$ cat src/rtl/pattern_gen.sv
// Self-timed video test-pattern source with its own raster timing.
// Patterns, scrolling and start-up blanking are selected per frame.
module pattern_gen #(
  parameter int DATA_WIDTH      = 16,
  parameter int PIXELS_PER_CLK  = 1,
  parameter int H_ACTIVE        = 540,
  parameter int H_SYNC          = 100,
  parameter int H_BP            = 370,
  parameter int H_FP            = 520,
  parameter int V_ACTIVE        = 1920,
  parameter int V_SYNC          = 3,
  parameter int V_BP            = 5,
  parameter int V_FP            = 6,
  parameter int BAR_SHIFT       = 7,
  parameter int BLANK_FRAMES    = 120,
  parameter int FRAME_CNT_WIDTH = 9
) (
  input  logic                                 i_sysclk,
  input  logic                                 i_arst,
  input  logic                                 i_enable,
  input  logic [2:0]                           i_mode,
  input  logic                                 i_scroll_en,
  input  logic [3*DATA_WIDTH-1:0]              i_solid_rgb,
  output logic                                 o_vs,
  output logic                                 o_hs,
  output logic                                 o_de,
  output logic                                 o_valid,
  output logic [15:0]                          o_x,
  output logic [15:0]                          o_y,
  output logic [PIXELS_PER_CLK*DATA_WIDTH-1:0] o_r,
  output logic [PIXELS_PER_CLK*DATA_WIDTH-1:0] o_g,
  output logic [PIXELS_PER_CLK*DATA_WIDTH-1:0] o_b,
  output logic [FRAME_CNT_WIDTH-1:0]           o_frame_cnt,
  output logic                                 o_init_done
);

  localparam int LANE_W = PIXELS_PER_CLK * DATA_WIDTH;
  localparam int SEL_W  = (BAR_SHIFT + 3 > 8) ? BAR_SHIFT + 3 : 8;

  localparam logic [15:0] H_SYNC_END  = 16'(H_SYNC);
  localparam logic [15:0] H_ACT_START = 16'(H_SYNC + H_BP);
  localparam logic [15:0] H_ACT_END   = 16'(H_SYNC + H_BP + H_ACTIVE);
  localparam logic [15:0] H_LAST      = 16'(H_SYNC + H_BP + H_ACTIVE + H_FP - 1);
  localparam logic [15:0] V_SYNC_END  = 16'(V_SYNC);
  localparam logic [15:0] V_ACT_START = 16'(V_SYNC + V_BP);
  localparam logic [15:0] V_ACT_END   = 16'(V_SYNC + V_BP + V_ACTIVE);
  localparam logic [15:0] V_LAST      = 16'(V_SYNC + V_BP + V_ACTIVE + V_FP - 1);
  localparam logic [FRAME_CNT_WIDTH:0] BLANK_LIMIT = (FRAME_CNT_WIDTH + 1)'(BLANK_FRAMES);

  typedef enum logic [2:0] {
    MODE_BARS    = 3'd0,
    MODE_HRAMP   = 3'd1,
    MODE_VRAMP   = 3'd2,
    MODE_CHECKER = 3'd3,
    MODE_SOLID   = 3'd4,
    MODE_BLACK5  = 3'd5,
    MODE_BLACK6  = 3'd6,
    MODE_BLACK7  = 3'd7
  } pattern_e;

  logic [15:0]                h_cnt, v_cnt;
  logic [15:0]                active_h, x_base, y_line, x_k;
  logic [SEL_W-1:0]           sel_k;
  pattern_e                   mode_q;
  logic                       scroll_q;
  logic                       frame_start, de_d;
  logic [FRAME_CNT_WIDTH-1:0] frame_nxt;
  logic [DATA_WIDTH-1:0]      comp_r, comp_g, comp_b;
  logic [LANE_W-1:0]          r_d, g_d, b_d;

  always_comb begin
    frame_start = (h_cnt == '0) && (v_cnt == '0);
    frame_nxt   = o_frame_cnt + FRAME_CNT_WIDTH'(1);
    de_d        = (h_cnt >= H_ACT_START) && (h_cnt < H_ACT_END) &&
                  (v_cnt >= V_ACT_START) && (v_cnt < V_ACT_END);
    active_h    = h_cnt - H_ACT_START;
    x_base      = active_h * 16'(PIXELS_PER_CLK);
    y_line      = v_cnt - V_ACT_START;
  end

  always_comb begin
    r_d    = '0;
    g_d    = '0;
    b_d    = '0;
    x_k    = '0;
    sel_k  = '0;
    comp_r = '0;
    comp_g = '0;
    comp_b = '0;
    for (int unsigned k = 0; k < PIXELS_PER_CLK; k++) begin
      x_k    = x_base + 16'(k);
      sel_k  = SEL_W'(x_k + (scroll_q ? 16'(o_frame_cnt) : 16'h0));
      comp_r = '0;
      comp_g = '0;
      comp_b = '0;
      case (mode_q)
        MODE_BARS: begin
          comp_r = {DATA_WIDTH{sel_k[BAR_SHIFT]}};
          comp_g = {DATA_WIDTH{sel_k[BAR_SHIFT+1]}};
          comp_b = {DATA_WIDTH{sel_k[BAR_SHIFT+2]}};
        end
        MODE_HRAMP: begin
          comp_r[DATA_WIDTH-1 -: 8] = sel_k[7:0];
          comp_g = comp_r;
          comp_b = comp_r;
        end
        MODE_VRAMP: begin
          comp_r[DATA_WIDTH-1 -: 8] = y_line[7:0];
          comp_g = comp_r;
          comp_b = comp_r;
        end
        MODE_CHECKER: begin
          comp_r = {DATA_WIDTH{x_k[BAR_SHIFT] ^ y_line[BAR_SHIFT]}};
          comp_g = comp_r;
          comp_b = comp_r;
        end
        MODE_SOLID: begin
          comp_r = i_solid_rgb[2*DATA_WIDTH +: DATA_WIDTH];
          comp_g = i_solid_rgb[DATA_WIDTH +: DATA_WIDTH];
          comp_b = i_solid_rgb[0 +: DATA_WIDTH];
        end
        default: ;
      endcase
      r_d[k*DATA_WIDTH +: DATA_WIDTH] = comp_r;
      g_d[k*DATA_WIDTH +: DATA_WIDTH] = comp_g;
      b_d[k*DATA_WIDTH +: DATA_WIDTH] = comp_b;
    end
    if (!de_d || !o_init_done) begin
      r_d = '0;
      g_d = '0;
      b_d = '0;
    end
  end

  // Frame start is only the (0,0) cycle while enabled; outputs there use the
  // previous frame's latched mode, which is harmless because it is in sync.
  always_ff @(posedge i_sysclk or posedge i_arst) begin
    if (i_arst) begin
      h_cnt       <= '0;
      v_cnt       <= '0;
      mode_q      <= MODE_BARS;
      scroll_q    <= 1'b0;
      o_vs        <= 1'b1;
      o_hs        <= 1'b1;
      o_de        <= 1'b0;
      o_valid     <= 1'b0;
      o_x         <= '0;
      o_y         <= '0;
      o_r         <= '0;
      o_g         <= '0;
      o_b         <= '0;
      o_frame_cnt <= '0;
      o_init_done <= 1'b0;
    end else if (!i_enable) begin
      h_cnt   <= '0;
      v_cnt   <= '0;
      o_vs    <= 1'b1;
      o_hs    <= 1'b1;
      o_de    <= 1'b0;
      o_valid <= 1'b0;
      o_x     <= '0;
      o_y     <= '0;
      o_r     <= '0;
      o_g     <= '0;
      o_b     <= '0;
    end else begin
      if (frame_start) begin
        mode_q      <= pattern_e'(i_mode);
        scroll_q    <= i_scroll_en;
        o_frame_cnt <= frame_nxt;
        if ({1'b0, frame_nxt} >= BLANK_LIMIT) o_init_done <= 1'b1;
      end
      o_hs    <= (h_cnt >= H_SYNC_END);
      o_vs    <= (v_cnt >= V_SYNC_END);
      o_de    <= de_d;
      o_valid <= de_d;
      o_x     <= de_d ? x_base : '0;
      o_y     <= de_d ? y_line : '0;
      o_r     <= r_d;
      o_g     <= g_d;
      o_b     <= b_d;
      if (h_cnt == H_LAST) begin
        h_cnt <= '0;
        v_cnt <= (v_cnt == V_LAST) ? '0 : v_cnt + 16'd1;
      end else begin
        h_cnt <= h_cnt + 16'd1;
      end
    end
  end

endmodule

$ cat config.mk
export PLATFORM = ihp-sg13g2
export DESIGN_NAME = pattern_gen
export DESIGN_NICKNAME = d
export VERILOG_FILES = /design/src/rtl/pattern_gen.sv
export SDC_FILE = /design/constraint.sdc
export NUM_CORES = 1
export LEC_CHECK = 0
export BUFFER_PORTS_ARGS = -buffer_cell sg13g2_buf_2
export CORE_MARGIN = 35
export CORE_UTILIZATION = 35
export DETAILED_ROUTE_END_ITERATION = 7
export GPL_ROUTABILITY_DRIVEN = 0
export PLACE_DENSITY = 0.59
export SYNTH_ARGS = -nofsm -noshare
export SYNTH_HDL_FRONTEND = slang
export SYNTH_SLANG_ARGS = --single-unit
export TNS_END_PERCENT = 50
$ cat constraint.sdc
create_clock -name i_sysclk -period 5.7 [get_ports i_sysclk]
set_input_delay 0.285 -clock i_sysclk [delete_from_list [all_inputs] [get_ports i_sysclk]]
set_output_delay 0.285 -clock i_sysclk [all_outputs]
set_load 0.02 [all_outputs]
After elaboration in Yosys (flattened, before gate mapping)
Cells that the tools add are included.
W data, S select, Z words.
Storage, ports and cells
  bits in registers: 129
  input bits: 55
  output and inout port bits: 94
  logic and storage cells: 70
Operators by class
  add/subtract/negate cells: 6
  magnitude comparators: 7
  equal/unequal tests: 7
  mux-type cells: 23
  bitwise operators: 1
  reduce and logical (&&, ||, !) cells: 12
Operator list (count)
  $mux W16: 15
  $pmux W16 S5: 2
  $pmux W8 S5: 1
  $add A16 B1 Y16 const B: 2
  $eq A16 B11 Y1 const B: 2
  $logic_not A16 Y1: 2
  $pmux W8 S3: 1
  $ge A16 B2 Y1 const B: 1
  $ge A16 B4 Y1 const B: 1
  $ge A16 B7 Y1 const B: 1
  $ge A16 B9 Y1 const B: 1
  $lt A16 B10 Y1 const B: 1
  $lt A16 B11 Y1 const B: 1
  $sub A16 B4 Y16 const B: 1
  $sub A16 B9 Y16 const B: 1
  $add A10 B9 Y10: 1
  $add A9 B1 Y9 const B: 1
  $ge A9 B7 Y1 const B: 1
  $mux W9: 1
  $eq A3 B2 Y1 const B: 2
  $logic_and A1 B1 Y1: 4
  $eq A3 B1 Y1 const B: 1
  $eq A3 B3 Y1 const B: 1
  $logic_not A3 Y1: 1
  7 further kinds: 10

Logic depth before layout (Yosys ltp)
Gate-level depths: netlist of the first run.
  word-level depth: 8
  depth in mapped cells: 15

Worst setup path before layout of the first run
OpenSTA, ideal clock, no wires.
  path kind: register to register
  start point: register h_cnt[1]
  end point: register o_g[0]
  setup time: 127 ps
  data arrival time: 1592 ps
  required time: 5573 ps
  slack: 3980 ps
  stages on the path, launching flop included: 14
  path buffers: 3
  period minus slack after synthesis: 1720 ps
  cells stage by stage: dfrbpq_1 > buf_16 > nand2_2 > a21oi_2 > xnor2_1 > nand2b_1 > nor2b_1 > nand3_1 > a22oi_1 > mux2_2 > buf_8 > and2_2 > buf_8 > a21oi_2
Between the ends
  cells in the longest elaborated chain, start to end: 8
  elaborated cells between the ends (all ways): 13
Ends and longest elaborated chain
  start: declaration: line 61  | logic [15:0] h_cnt, v_cnt;
  start signal: assignment: line 186  | h_cnt <= h_cnt + 16'd1;
  parallel branches: the longest is 6 deep, another holds $sub A16 B9 Y16
  $mux W16 (*): line 128  | if (!de_d || !o_init_done) begin
  $mux W16 (*): line 154  | end else if (!i_enable) begin
  end signal: assignment: line 180  | o_g <= g_d;
  end: declaration: line 31  | output logic [PIXELS_PER_CLK*DATA_WIDTH-1:0] o_g,
Mark *: on every way between the ends.
A chain may end at the register's enable or synchronous reset.

Final worst setup path of the first run
  start point: register h_cnt[2]
  end point: register o_b[12]
Between the ends
  cells in the longest elaborated chain, start to end: 8
  elaborated cells between the ends (all ways): 13
Ends and longest elaborated chain
  parallel branches: the longest is 6 deep, another holds $sub A16 B9 Y16
  $mux W16 (*): line 128
  $mux W16 (*): line 154
  end signal: assignment: line 151  | o_b <= '0;
  end signal: assignment: line 165  | o_b <= '0;
  end signal: assignment: line 181  | o_b <= b_d;
  end: declaration: line 32  | output logic [PIXELS_PER_CLK*DATA_WIDTH-1:0] o_b,
Marks and branches as above.

==> results of run 1 <==
==> tightest hold or removal path: stages <==
cell and delay [ps]:
buf_2 60, nand2_1 30, o21ai_1 40
==> logic make-up (layout without fill, tap and decap cells) <==
logic type	Yosys count	count (layout)	share of synthesized area (%)
mux	5	5	0.779
other cells	1	11	0.0611
flops	118	118	48.7
compound gates	164	164	14.3
buf+inv	100	284	8.44
simple gates	273	273	20.8
xor+xnor	57	57	6.96
==> metal layers <==
| layer | wire length [um] | GRT usage (%) | vias up | part of all wire (%) |
|---|---|---|---|---|
| Metal5 | 0 | 0 | - | 0 |
| Metal4 | 536 | 0 | 0 | 1.8 |
| Metal3 | 14100 | 10.3 | 91 | 48 |
| Metal2 | 14900 | 14.1 | 2538 | 50 |
| Metal1 | - | - | 2880 | - |
==> final cells by class <==
class	instances	area share, %
Timing Repair Buffer	200	11.8
Tie cell	11	0.556
Clock inverter	10	0.379
Inverter	25	0.961
Clock buffer	49	10.5
Multi-Input combinational cell	499	35.5
Sequential cell	118	40.3
==> flip-flops by register name (all words and copies together) (netlist names) <==
signal       cells
o_frame_cnt      9
o_r             16
scroll_q         1
o_x             10
o_init_done      1
v_cnt           16
h_cnt           16
o_vs             1
o_b             16
o_g             16
mode_q           3
o_valid          1
o_y             11
o_hs             1
==> through the flow <==
step | instances | setup slack [ps] | cell area (um2)
final | 912 | 3310 | 14300
after floorplan | 728 | 3190 | 12000
after global placement | 853 | 3410 | 12800
after detailed placement | 853 | 3350 | 12800
after CTS | 912 | 3350 | 14300
after global routing | 912 | 3160 | 14300
==> power breakdown <==
part | switching (mW) | internal, mW
Clock | 0.331 | 0.835
Combinational | 0.225 | 0.135
Sequential | 0.0332 | 1.16
Total | 0.589 | 2.13
==> cell usage in the layout (no fill, tap or decap), types with 33 or more instances in the layout <==
| master | instances |
|---|---|
| buf_1 | 63 |
| buf_2 | 137 |
| nand2_1 | 70 |
| and2_1 | 38 |
| dfrbpq_1 | 118 |
| o21ai_1 | 51 |
| a21oi_1 | 64 |
| xnor2_1 | 49 |
| buf_8 | 33 |
| nor2_1 | 41 |
| inv_1 | 34 |
==> worst max-delay path by stage <==
stage	end	start	cells past startpoint
global placement	o_b[6]	h_cnt[2]	13
detailed placement	o_b[4]	h_cnt[2]	13
finish	o_b[12]	h_cnt[2]	13
CTS	o_b[12]	h_cnt[2]	13
global route	o_b[12]	h_cnt[2]	13
floorplan	h_cnt[0]	i_arst	1
==> out/results.ini, run 1 <==
[synthesis]
synth_cell_types=41
syn_inst=718
ys_warn_count=1
synth_top_area_cell=dfrbpq_1
synth-main-ff-cell=dfrbpq_1
seq_area_frac_synth_pct=48.7
ys_ff_latch=118
syn_area_per_cell_um2=16.5
syn_area_um2=11900
synth_area_leaders=dfrbpq_1, xnor2_1, a21oi_1
yosys.cell_count.top_type=dfrbpq_1
yosys.area.top_type_share_pct=48.7
ys_top_cells_by_count=dfrbpq_1, nand2_1, a21oi_1

[global_routing]
grt_pass1_wl_mm=43.9
overflow=0
antenna_found_initial=0
grt_usage_pct=6.01
grt_pass1_vias=5845
grt_max_degree=17

[finish]
fillerInstances=2058
syn_to_final_growth_pct=20.8
num_antenna_cells=0
regArea_um2=5780
final_core_util_pct=43.0
multi_input_area_um2=5090
drive_gt1_share_pct=24.3
nets=959

[timing]
fin_crit_sh_pct=42.0
setup_viol=0
holdWs_ps=82.0
fanout_violations=1
fin_setup_tns_ps=0
rsz0062_at_grt=false
drv_slew=0
fmax_ghz=0.418
hold_viol=0
skew_ps=8.24
period_needed_ps=2390
worst_slew_pin_slew_ps=485
relSlewSlack_pct=80.7

[cts]
root_buffer=buf_8
h-tree-depth=5
path_clk_slew_ps=30
cts-buffers-inserted=49
cts-hold-fix-buffers=0
post_cts_resized=0
cts_setup_buffers=0
cts_max_path_buffers=3
clk_latency_ps=370
cts_tree=done
clock_sinks=118

[critical_path]
slowest_delay_ps=250
crit_type=reg -> reg
critPathBufInv=4
path_common_cell=buf_1
r2r-end=o_b[12]
slowest_stage=nand3_1
crit_path_end_kind=flop
cp_data_required_time_ps=5940
path_cells=buf_1 > buf_1 > nand3_1 > o21ai_1 > a21oi_1 > o21ai_1 > a21oi_2 > a21oi_2 > mux2_1 > or4_1 > buf_1 > buf_1 > o21ai_1
start_kind=flop
cp.arrival_ps=2630
reg2reg_slack_ps=3310
cp_top_family=compound AO/OA/AOI/OAI gates
cp_max_fo=8
ff2ff_path_depth=13
timing.rr.start=h_cnt[2]

[run_status]
violations=max-fanout violations
status=finished with violations

[routing]
viasPerCell=6.04
wl_mm=29.6
post_drt_wl_per_cell_um=32.4
drt_iter0_drc=325
antenna_left=0
vias=5509
drc=0
dr.pass1.iters=4

[worst_hold_path]
min_from=i_mode[2]
hold_class=in -> reg
holdPathStages=3
hold_path_end=mode_q[2]

[floorplan]
rows=48
core-area_um2=33400
dieWidth_um=254
dieHeight_um=254
die_area_um2=64600
start_util_pct=35.6
taps=0
ios=149

[power]
ir_drop_uv=5420
power_mw=2.72
leakagePower_nw=1270
powerDensity_nw_per_um2=190

[place]
io_buffers=137
dp_hpwl_mm=23.8

[run]
max_cap_viol_count=0

No activity file was read; power rests on OpenSTA's default activity.
==> run 2: changes to the inputs <==
==> constraint.sdc (replaced) <==
create_clock -name i_sysclk -period 2.5 [get_ports i_sysclk]
set_input_delay 0.125 -clock i_sysclk [delete_from_list [all_inputs] [get_ports i_sysclk]]
set_output_delay 0.125 -clock i_sysclk [all_outputs]
set_load 0.02 [all_outputs]
==> run 2 against run 1 <==
Against the previous run: the run still ends with max-fanout violations unresolved; cell count increased by 5.3%; die area unchanged; via count increased by 5.0%; total power increased by 130%; utilization increased by 2.4 points; setup slack got worse by 2900 ps; count of clock-buffer cells in the layout unchanged; critical path depth decreased by 4; clock skew about the same; worst hold slack got worse by 61 ps; combinational power increased by 140%; first-iteration DRC count decreased by 1.2%.
==> out/results.ini, run 2 (same netlist as run 1, synthesis figures left out) <==
[cts]
post_cts_resized=0  ; unchanged
clock_sinks=118  ; unchanged
cts_max_path_buffers=3  ; unchanged
h-tree-depth=5  ; unchanged
path_clk_slew_ps=30  ; about the same
cts_tree=done
cts-buffers-inserted=49  ; unchanged
clk_latency_ps=370  ; about the same
root_buffer=buf_8

[run]
max_cap_viol_count=0  ; unchanged

[critical_path]
slowest_stage=nor4_2
path_cells=nor4_2 > nand2b_2 > nor4_1 > or4_1 > or3_1 > buf_2 > buf_1 > buf_1 > a21oi_1
r2r-end=o_r[11]
crit_type=reg -> reg
cp_max_fo=8  ; unchanged
critPathCapture=o_r[11]
startpoint=v_cnt[3]
ff2ff_path_depth=9  ; -4
timing.rr.start=v_cnt[3]
reg2reg_slack_ps=400  ; -2910 ps
path_common_cell=buf_1
start_kind=flop
cp.arrival_ps=2340  ; -290 ps
cp_data_required_time_ps=2740  ; -3200 ps
crit_path_end_kind=flop
slowest_delay_ps=260  ; about the same

[finish]
fillerInstances=2012  ; -2.2%
final_cell_mix=buf_2, dfrbpq_1, nand2_1, a21oi_1, buf_1
nets=1007  ; +5.0%
final_core_util_pct=45.4  ; +2.4 points
num_antenna_cells=0  ; unchanged
drive_gt1_share_pct=23.3  ; -1.0 points
final_common_cell=buf_2
regArea_um2=5780  ; unchanged
multi_input_area_um2=5090  ; unchanged
syn_to_final_growth_pct=27.4

[timing]
fin_ws_ps=395  ; -2910 ps
period_needed_ps=2100  ; -287 ps
drv_slew=0  ; unchanged
holdWs_ps=21.1  ; -60.9 ps
worst_slew_pin_slew_ps=511  ; +26.3 ps
fanout_violations=1  ; unchanged
skew_ps=8.26  ; +0.0154 ps
rsz0062_at_grt=false
fin_crit_sh_pct=84.2  ; +42 points
fmax_ghz=0.475  ; +14%
relSlewSlack_pct=79.6  ; -1.0 points
hold_viol=0  ; unchanged
fin_setup_tns_ps=0  ; unchanged
setup_viol=0  ; unchanged

[worst_hold_path]
holdPathStages=4  ; +1
hold_class=in -> reg

[routing]
vias=5783  ; +5.0%
viasPerCell=6.02  ; -0.28%
drt_iter0_drc=321  ; -1.2%
wl_mm=31.1  ; +5.2%
antenna_left=0  ; unchanged
drc=0  ; unchanged
dr.pass1.iters=4  ; unchanged
post_drt_wl_per_cell_um=32.4  ; about the same

[global_routing]
grt_pass1_wl_mm=45.9  ; +4.7%
antenna_found_initial=0  ; unchanged
overflow=0  ; unchanged
grt_usage_pct=6.29  ; +0.29 points
grt_pass1_vias=6089  ; +4.2%
grt_max_degree=17  ; unchanged

[run_status]
status=finished with violations
violations=max-fanout violations

[place]
dp_hpwl_mm=23.7  ; -0.25%
io_buffers=137  ; unchanged
pre_cts_slack_ps=432  ; -2910 ps

[floorplan]
dieHeight_um=254  ; unchanged
core-area_um2=33400  ; unchanged
taps=0  ; unchanged
start_util_pct=35.6  ; unchanged
dieWidth_um=254  ; unchanged
die_area_um2=64600  ; unchanged
ios=149  ; unchanged
rows=48  ; unchanged

[power]
powerDensity_nw_per_um2=415  ; +120%
leakagePower_nw=1240  ; -2.9%
power_mw=6.28  ; +130%
ir_drop_uv=5370  ; -0.87%

## run 2: cell count changes in the layout (fill, tap and decap cells not counted)
| cell | change |
|---|---|
| dlygate4sd3_1 | +48 |
| buf_2 | +2 |
| buf_1 | -2 |
## run 2: how the worst min path moves through the flow
stage                         start  slack (ps)           to
floorplan                 i_mode[1]         220    mode_q[1]
global placement        o_init_done         290  o_init_done
detailed placement        i_mode[2]         290    mode_q[2]
CTS                 i_solid_rgb[30]           2      o_g[14]
global route        i_solid_rgb[30]          10      o_g[14]
finish              i_solid_rgb[30]          20      o_g[14]
## run 2: timing repair
item / in CTS / in global routing
setup buffers: 0 / 0
setup endpoints to repair: 0 / 0
endpoints found under the hold margin: 48 / 0
hold buffers: 48 / 0
## run 2: cell type report
class / count / area share, %
clock buffers: 49 / 9.94
clock inverters: 10 / 0.360
inverters: 25 / 0.911
multi-input cells: 499 / 33.6
flip-flops and latches: 118 / 38.2
tie cells: 11 / 0.527
repair buffers: 248 / 16.4
## run 2: report_power, final
part           switching [mW]  total (mW)  internal (mW)
Combinational           0.527       0.878          0.351
Sequential             0.0741        2.72           2.65
Clock                   0.774        2.68           1.91
Total                    1.38        6.28           4.91
## run 2: worst max-delay path: cells and delay by family, from the launching register on
kind                   cells  cell delay [ps]
AOI/OAI and AO/OA          1               70
buffers and inverters      3              620
DFF                        1              240
and+or+nand+nor            5             1030
## run 2: stage by stage
stage,cells,area (um2)
after detailed placement,853,12800
after global routing,960,15100
after CTS,960,15100
after floorplan,728,12000
after global placement,853,12800
final,960,15100
## run 2: metal layers
layer   vias up  GRT usage, %  wire, um
Metal1     2979             -         -
Metal2     2708          15.2     16100
Metal3       93          10.4     14300
Metal5        -             0        32
Metal4        3             0       644
==> run 3: changes to the inputs <==
--- a/config.mk
+++ b/config.mk
@@ -10,7 +10,7 @@
 export CORE_UTILIZATION = 35
 export DETAILED_ROUTE_END_ITERATION = 7
 export GPL_ROUTABILITY_DRIVEN = 0
-export PLACE_DENSITY = 0.59
+export PLACE_DENSITY = 0.61
 export SYNTH_ARGS = -nofsm -noshare
 export SYNTH_HDL_FRONTEND = slang
 export SYNTH_SLANG_ARGS = --single-unit
==> constraint.sdc (replaced) <==
create_clock -name i_sysclk -period 1.7 [get_ports i_sysclk]
set_input_delay 0.085 -clock i_sysclk [delete_from_list [all_inputs] [get_ports i_sysclk]]
set_output_delay 0.085 -clock i_sysclk [all_outputs]
set_load 0.02 [all_outputs]
==> run 3 against run 2 <==
Against the previous run: the run ends with max-fanout violations, negative setup slack unresolved; routed wire length grew 5.8%; final area grew 10%; sequential share of layout area shrank 3.5 points; count of clock-buffer cells in the layout is the same; largest power group unchanged; total power grew 52%; sequential power grew 47%; via count grew 10%; clock skew grew 14 ps; setup slack lost 480 ps; global-route usage grew 0.34 points; fmax grew 18%.
==> out/results.ini, run 3 (same netlist as run 1, synthesis figures left out) <==
[critical_path]
critPathBufInv=4  ; +1
slowest_delay_ps=280  ; +20 ps
cp_top_family=simple AND/OR/NAND/NOR gates
cp.arrival_ps=2020  ; -320 ps
slowest_stage=or4_1
path_common_cell=buf_8
cp_max_fo=8  ; unchanged
cp_data_required_time_ps=1930  ; -810 ps
timing.rr.start=h_cnt[1]
path_cells=buf_8 > nand2_2 > buf_2 > a22oi_1 > a21o_1 > o21ai_1 > and2_2 > buf_8 > a21oi_2 > mux2_1 > or4_1 > buf_8 > o21ai_1
startpoint=h_cnt[1]
start_kind=flop
crit_path_end_kind=flop
crit_type=reg -> reg

[global_routing]
overflow=0  ; unchanged
grt_usage_pct=6.64  ; +0.34 points
grt_max_degree=17  ; unchanged
antenna_found_initial=1  ; +1
grt_pass1_wl_mm=48.5  ; +5.6%
grt_pass1_vias=6541  ; +7.4%

[floorplan]
rows=48  ; unchanged
start_util_pct=35.6  ; unchanged
taps=0  ; unchanged
ios=149  ; unchanged
core-area_um2=33400  ; unchanged
die_area_um2=64600  ; unchanged
dieWidth_um=254  ; unchanged
dieHeight_um=254  ; unchanged

[finish]
nets=1157  ; +15%
drive_gt1_share_pct=27.7  ; +4.4 points
final_cell_mix=buf_1, buf_2, dfrbpq_1, nand2_1
syn_to_final_growth_pct=40.5
num_antenna_cells=0  ; unchanged
final_common_cell=buf_1
final_core_util_pct=50.1  ; +4.7 points

[timing]
fanout_violations=1  ; unchanged
setup_viol=33  ; +33
fin_crit_sh_pct=105  ; +21 points
fin_ws_ps=-89.6  ; -485 ps
worst_slew_pin_slew_ps=452  ; -59.7 ps
relSlewSlack_pct=82.0  ; +2.4 points
fin_setup_tns_ps=-1540  ; -1540 ps
hold_viol=0  ; unchanged
fmax_ghz=0.559  ; +18%
drv_slew=0  ; unchanged
rsz0062_at_grt=true
period_needed_ps=1790  ; -315 ps
skew_ps=22.8  ; +14.5 ps

[cts]
clock_sinks=118  ; unchanged
path_clk_slew_ps=20  ; about the same
cts_max_path_buffers=3  ; unchanged
h-tree-depth=5  ; unchanged
cts-buffers-inserted=49  ; unchanged
clk_latency_ps=380  ; about the same
root_buffer=buf_8
cts_tree=done

[routing]
dr.pass1.iters=4  ; unchanged
viasPerCell=5.73  ; -4.8%
post_drt_wl_per_cell_um=29.7  ; -8.5%
antenna_left=0  ; unchanged
drc=0  ; unchanged
wl_mm=32.9  ; +5.8%
vias=6363  ; +10%
drt_iter0_drc=248  ; -23%

[power]
ir_drop_uv=12500  ; +130%
leakagePower_nw=1180  ; -4.9%
powerDensity_nw_per_um2=573  ; +38%

[run]
max_cap_viol_count=0  ; unchanged

[place]
pre_cts_slack_ps=-133  ; -564 ps
io_buffers=137  ; unchanged
dp_hpwl_mm=24.8  ; +4.5%

[run_status]
status=finished with violations
violations=max-fanout violations, negative setup slack

[worst_hold_path]
hold_class=in -> reg
min_from=i_enable

[run 3: changes by cell type in the layout (fill, tap and decap cells not counted), sizes merged]
cell,delta
buf,+146
dlygate4sd3,+4
[run 3: cell type report]
cell class                      instances  area (um2)
Multi-Input combinational cell        499        5230
Sequential cell                       118        5800
Timing Repair Buffer                  398        3890
Clock buffer                           49        1500
Fill cell                            1868       16700
Clock inverter                         10        54.4
Inverter                               25         143
Tie cell                               11        79.8
[run 3: report_power, final]
part	internal, mW	total [mW]	switching (mW)
sequential	3.90	4.00	0.0929
clock	2.80	3.94	1.13
combinational	0.714	1.63	0.920
total	7.42	9.57	2.15
[run 3: final timing paths]
kind                                to  slack [ps]  cells after the start
setup / recovery               o_b[10]         -90                     13
hold / removal                v_cnt[2]          50                      4
setup reg to reg               o_b[10]         -90                     13
hold reg to reg            o_init_done         310                      1
max in group asynchronous       o_g[7]         850                      5
min in group asynchronous      o_y[10]         370                      3
[run 3: stage by stage]
step / instance area (um2) / hold WS (ps) / std cells / power (mW)
after floorplan: 12000 / 181 / 728 / 4.99
after global placement: 13800 / 257 / 971 / 5.45
after detailed placement: 13800 / 263 / 971 / 5.46
after CTS: 16400 / 0.625 / 1097 / 9.51
after global routing: 16700 / 19.2 / 1110 / 9.94
final: 16700 / 47.0 / 1110 / 9.57
[run 3: per-layer routing]
metal / global-route usage, % / vias to the layer above / wire length (um)
Metal5: 0 / - / 30
Metal4: 0.0786 / 7 / 731
Metal3: 10.8 / 122 / 15000
Metal2: 16.2 / 2943 / 17200
Metal1: - / 3291 / -
[run 3: what timing repair did]
| action | 4_1_cts | 5_1_grt |
|---|---|---|
| resized for setup | 23 | 46 |
| hold buffers | 51 | 1 |
| pin swaps | 25 | 34 |
| setup buffers | 17 | 12 |
| endpoints found under the hold margin | 54 | 1 |
| setup endpoints to repair | 47 | 72 |
[run 3: worst reg2reg max path: cells and delay by family (launching register included)]
family,cells,stage delay [ps]
DFF,1,210
muxes,1,180
buffers and inverters,4,380
AOI/OAI and AO/OA,5,400
and+or+nand+nor,3,480
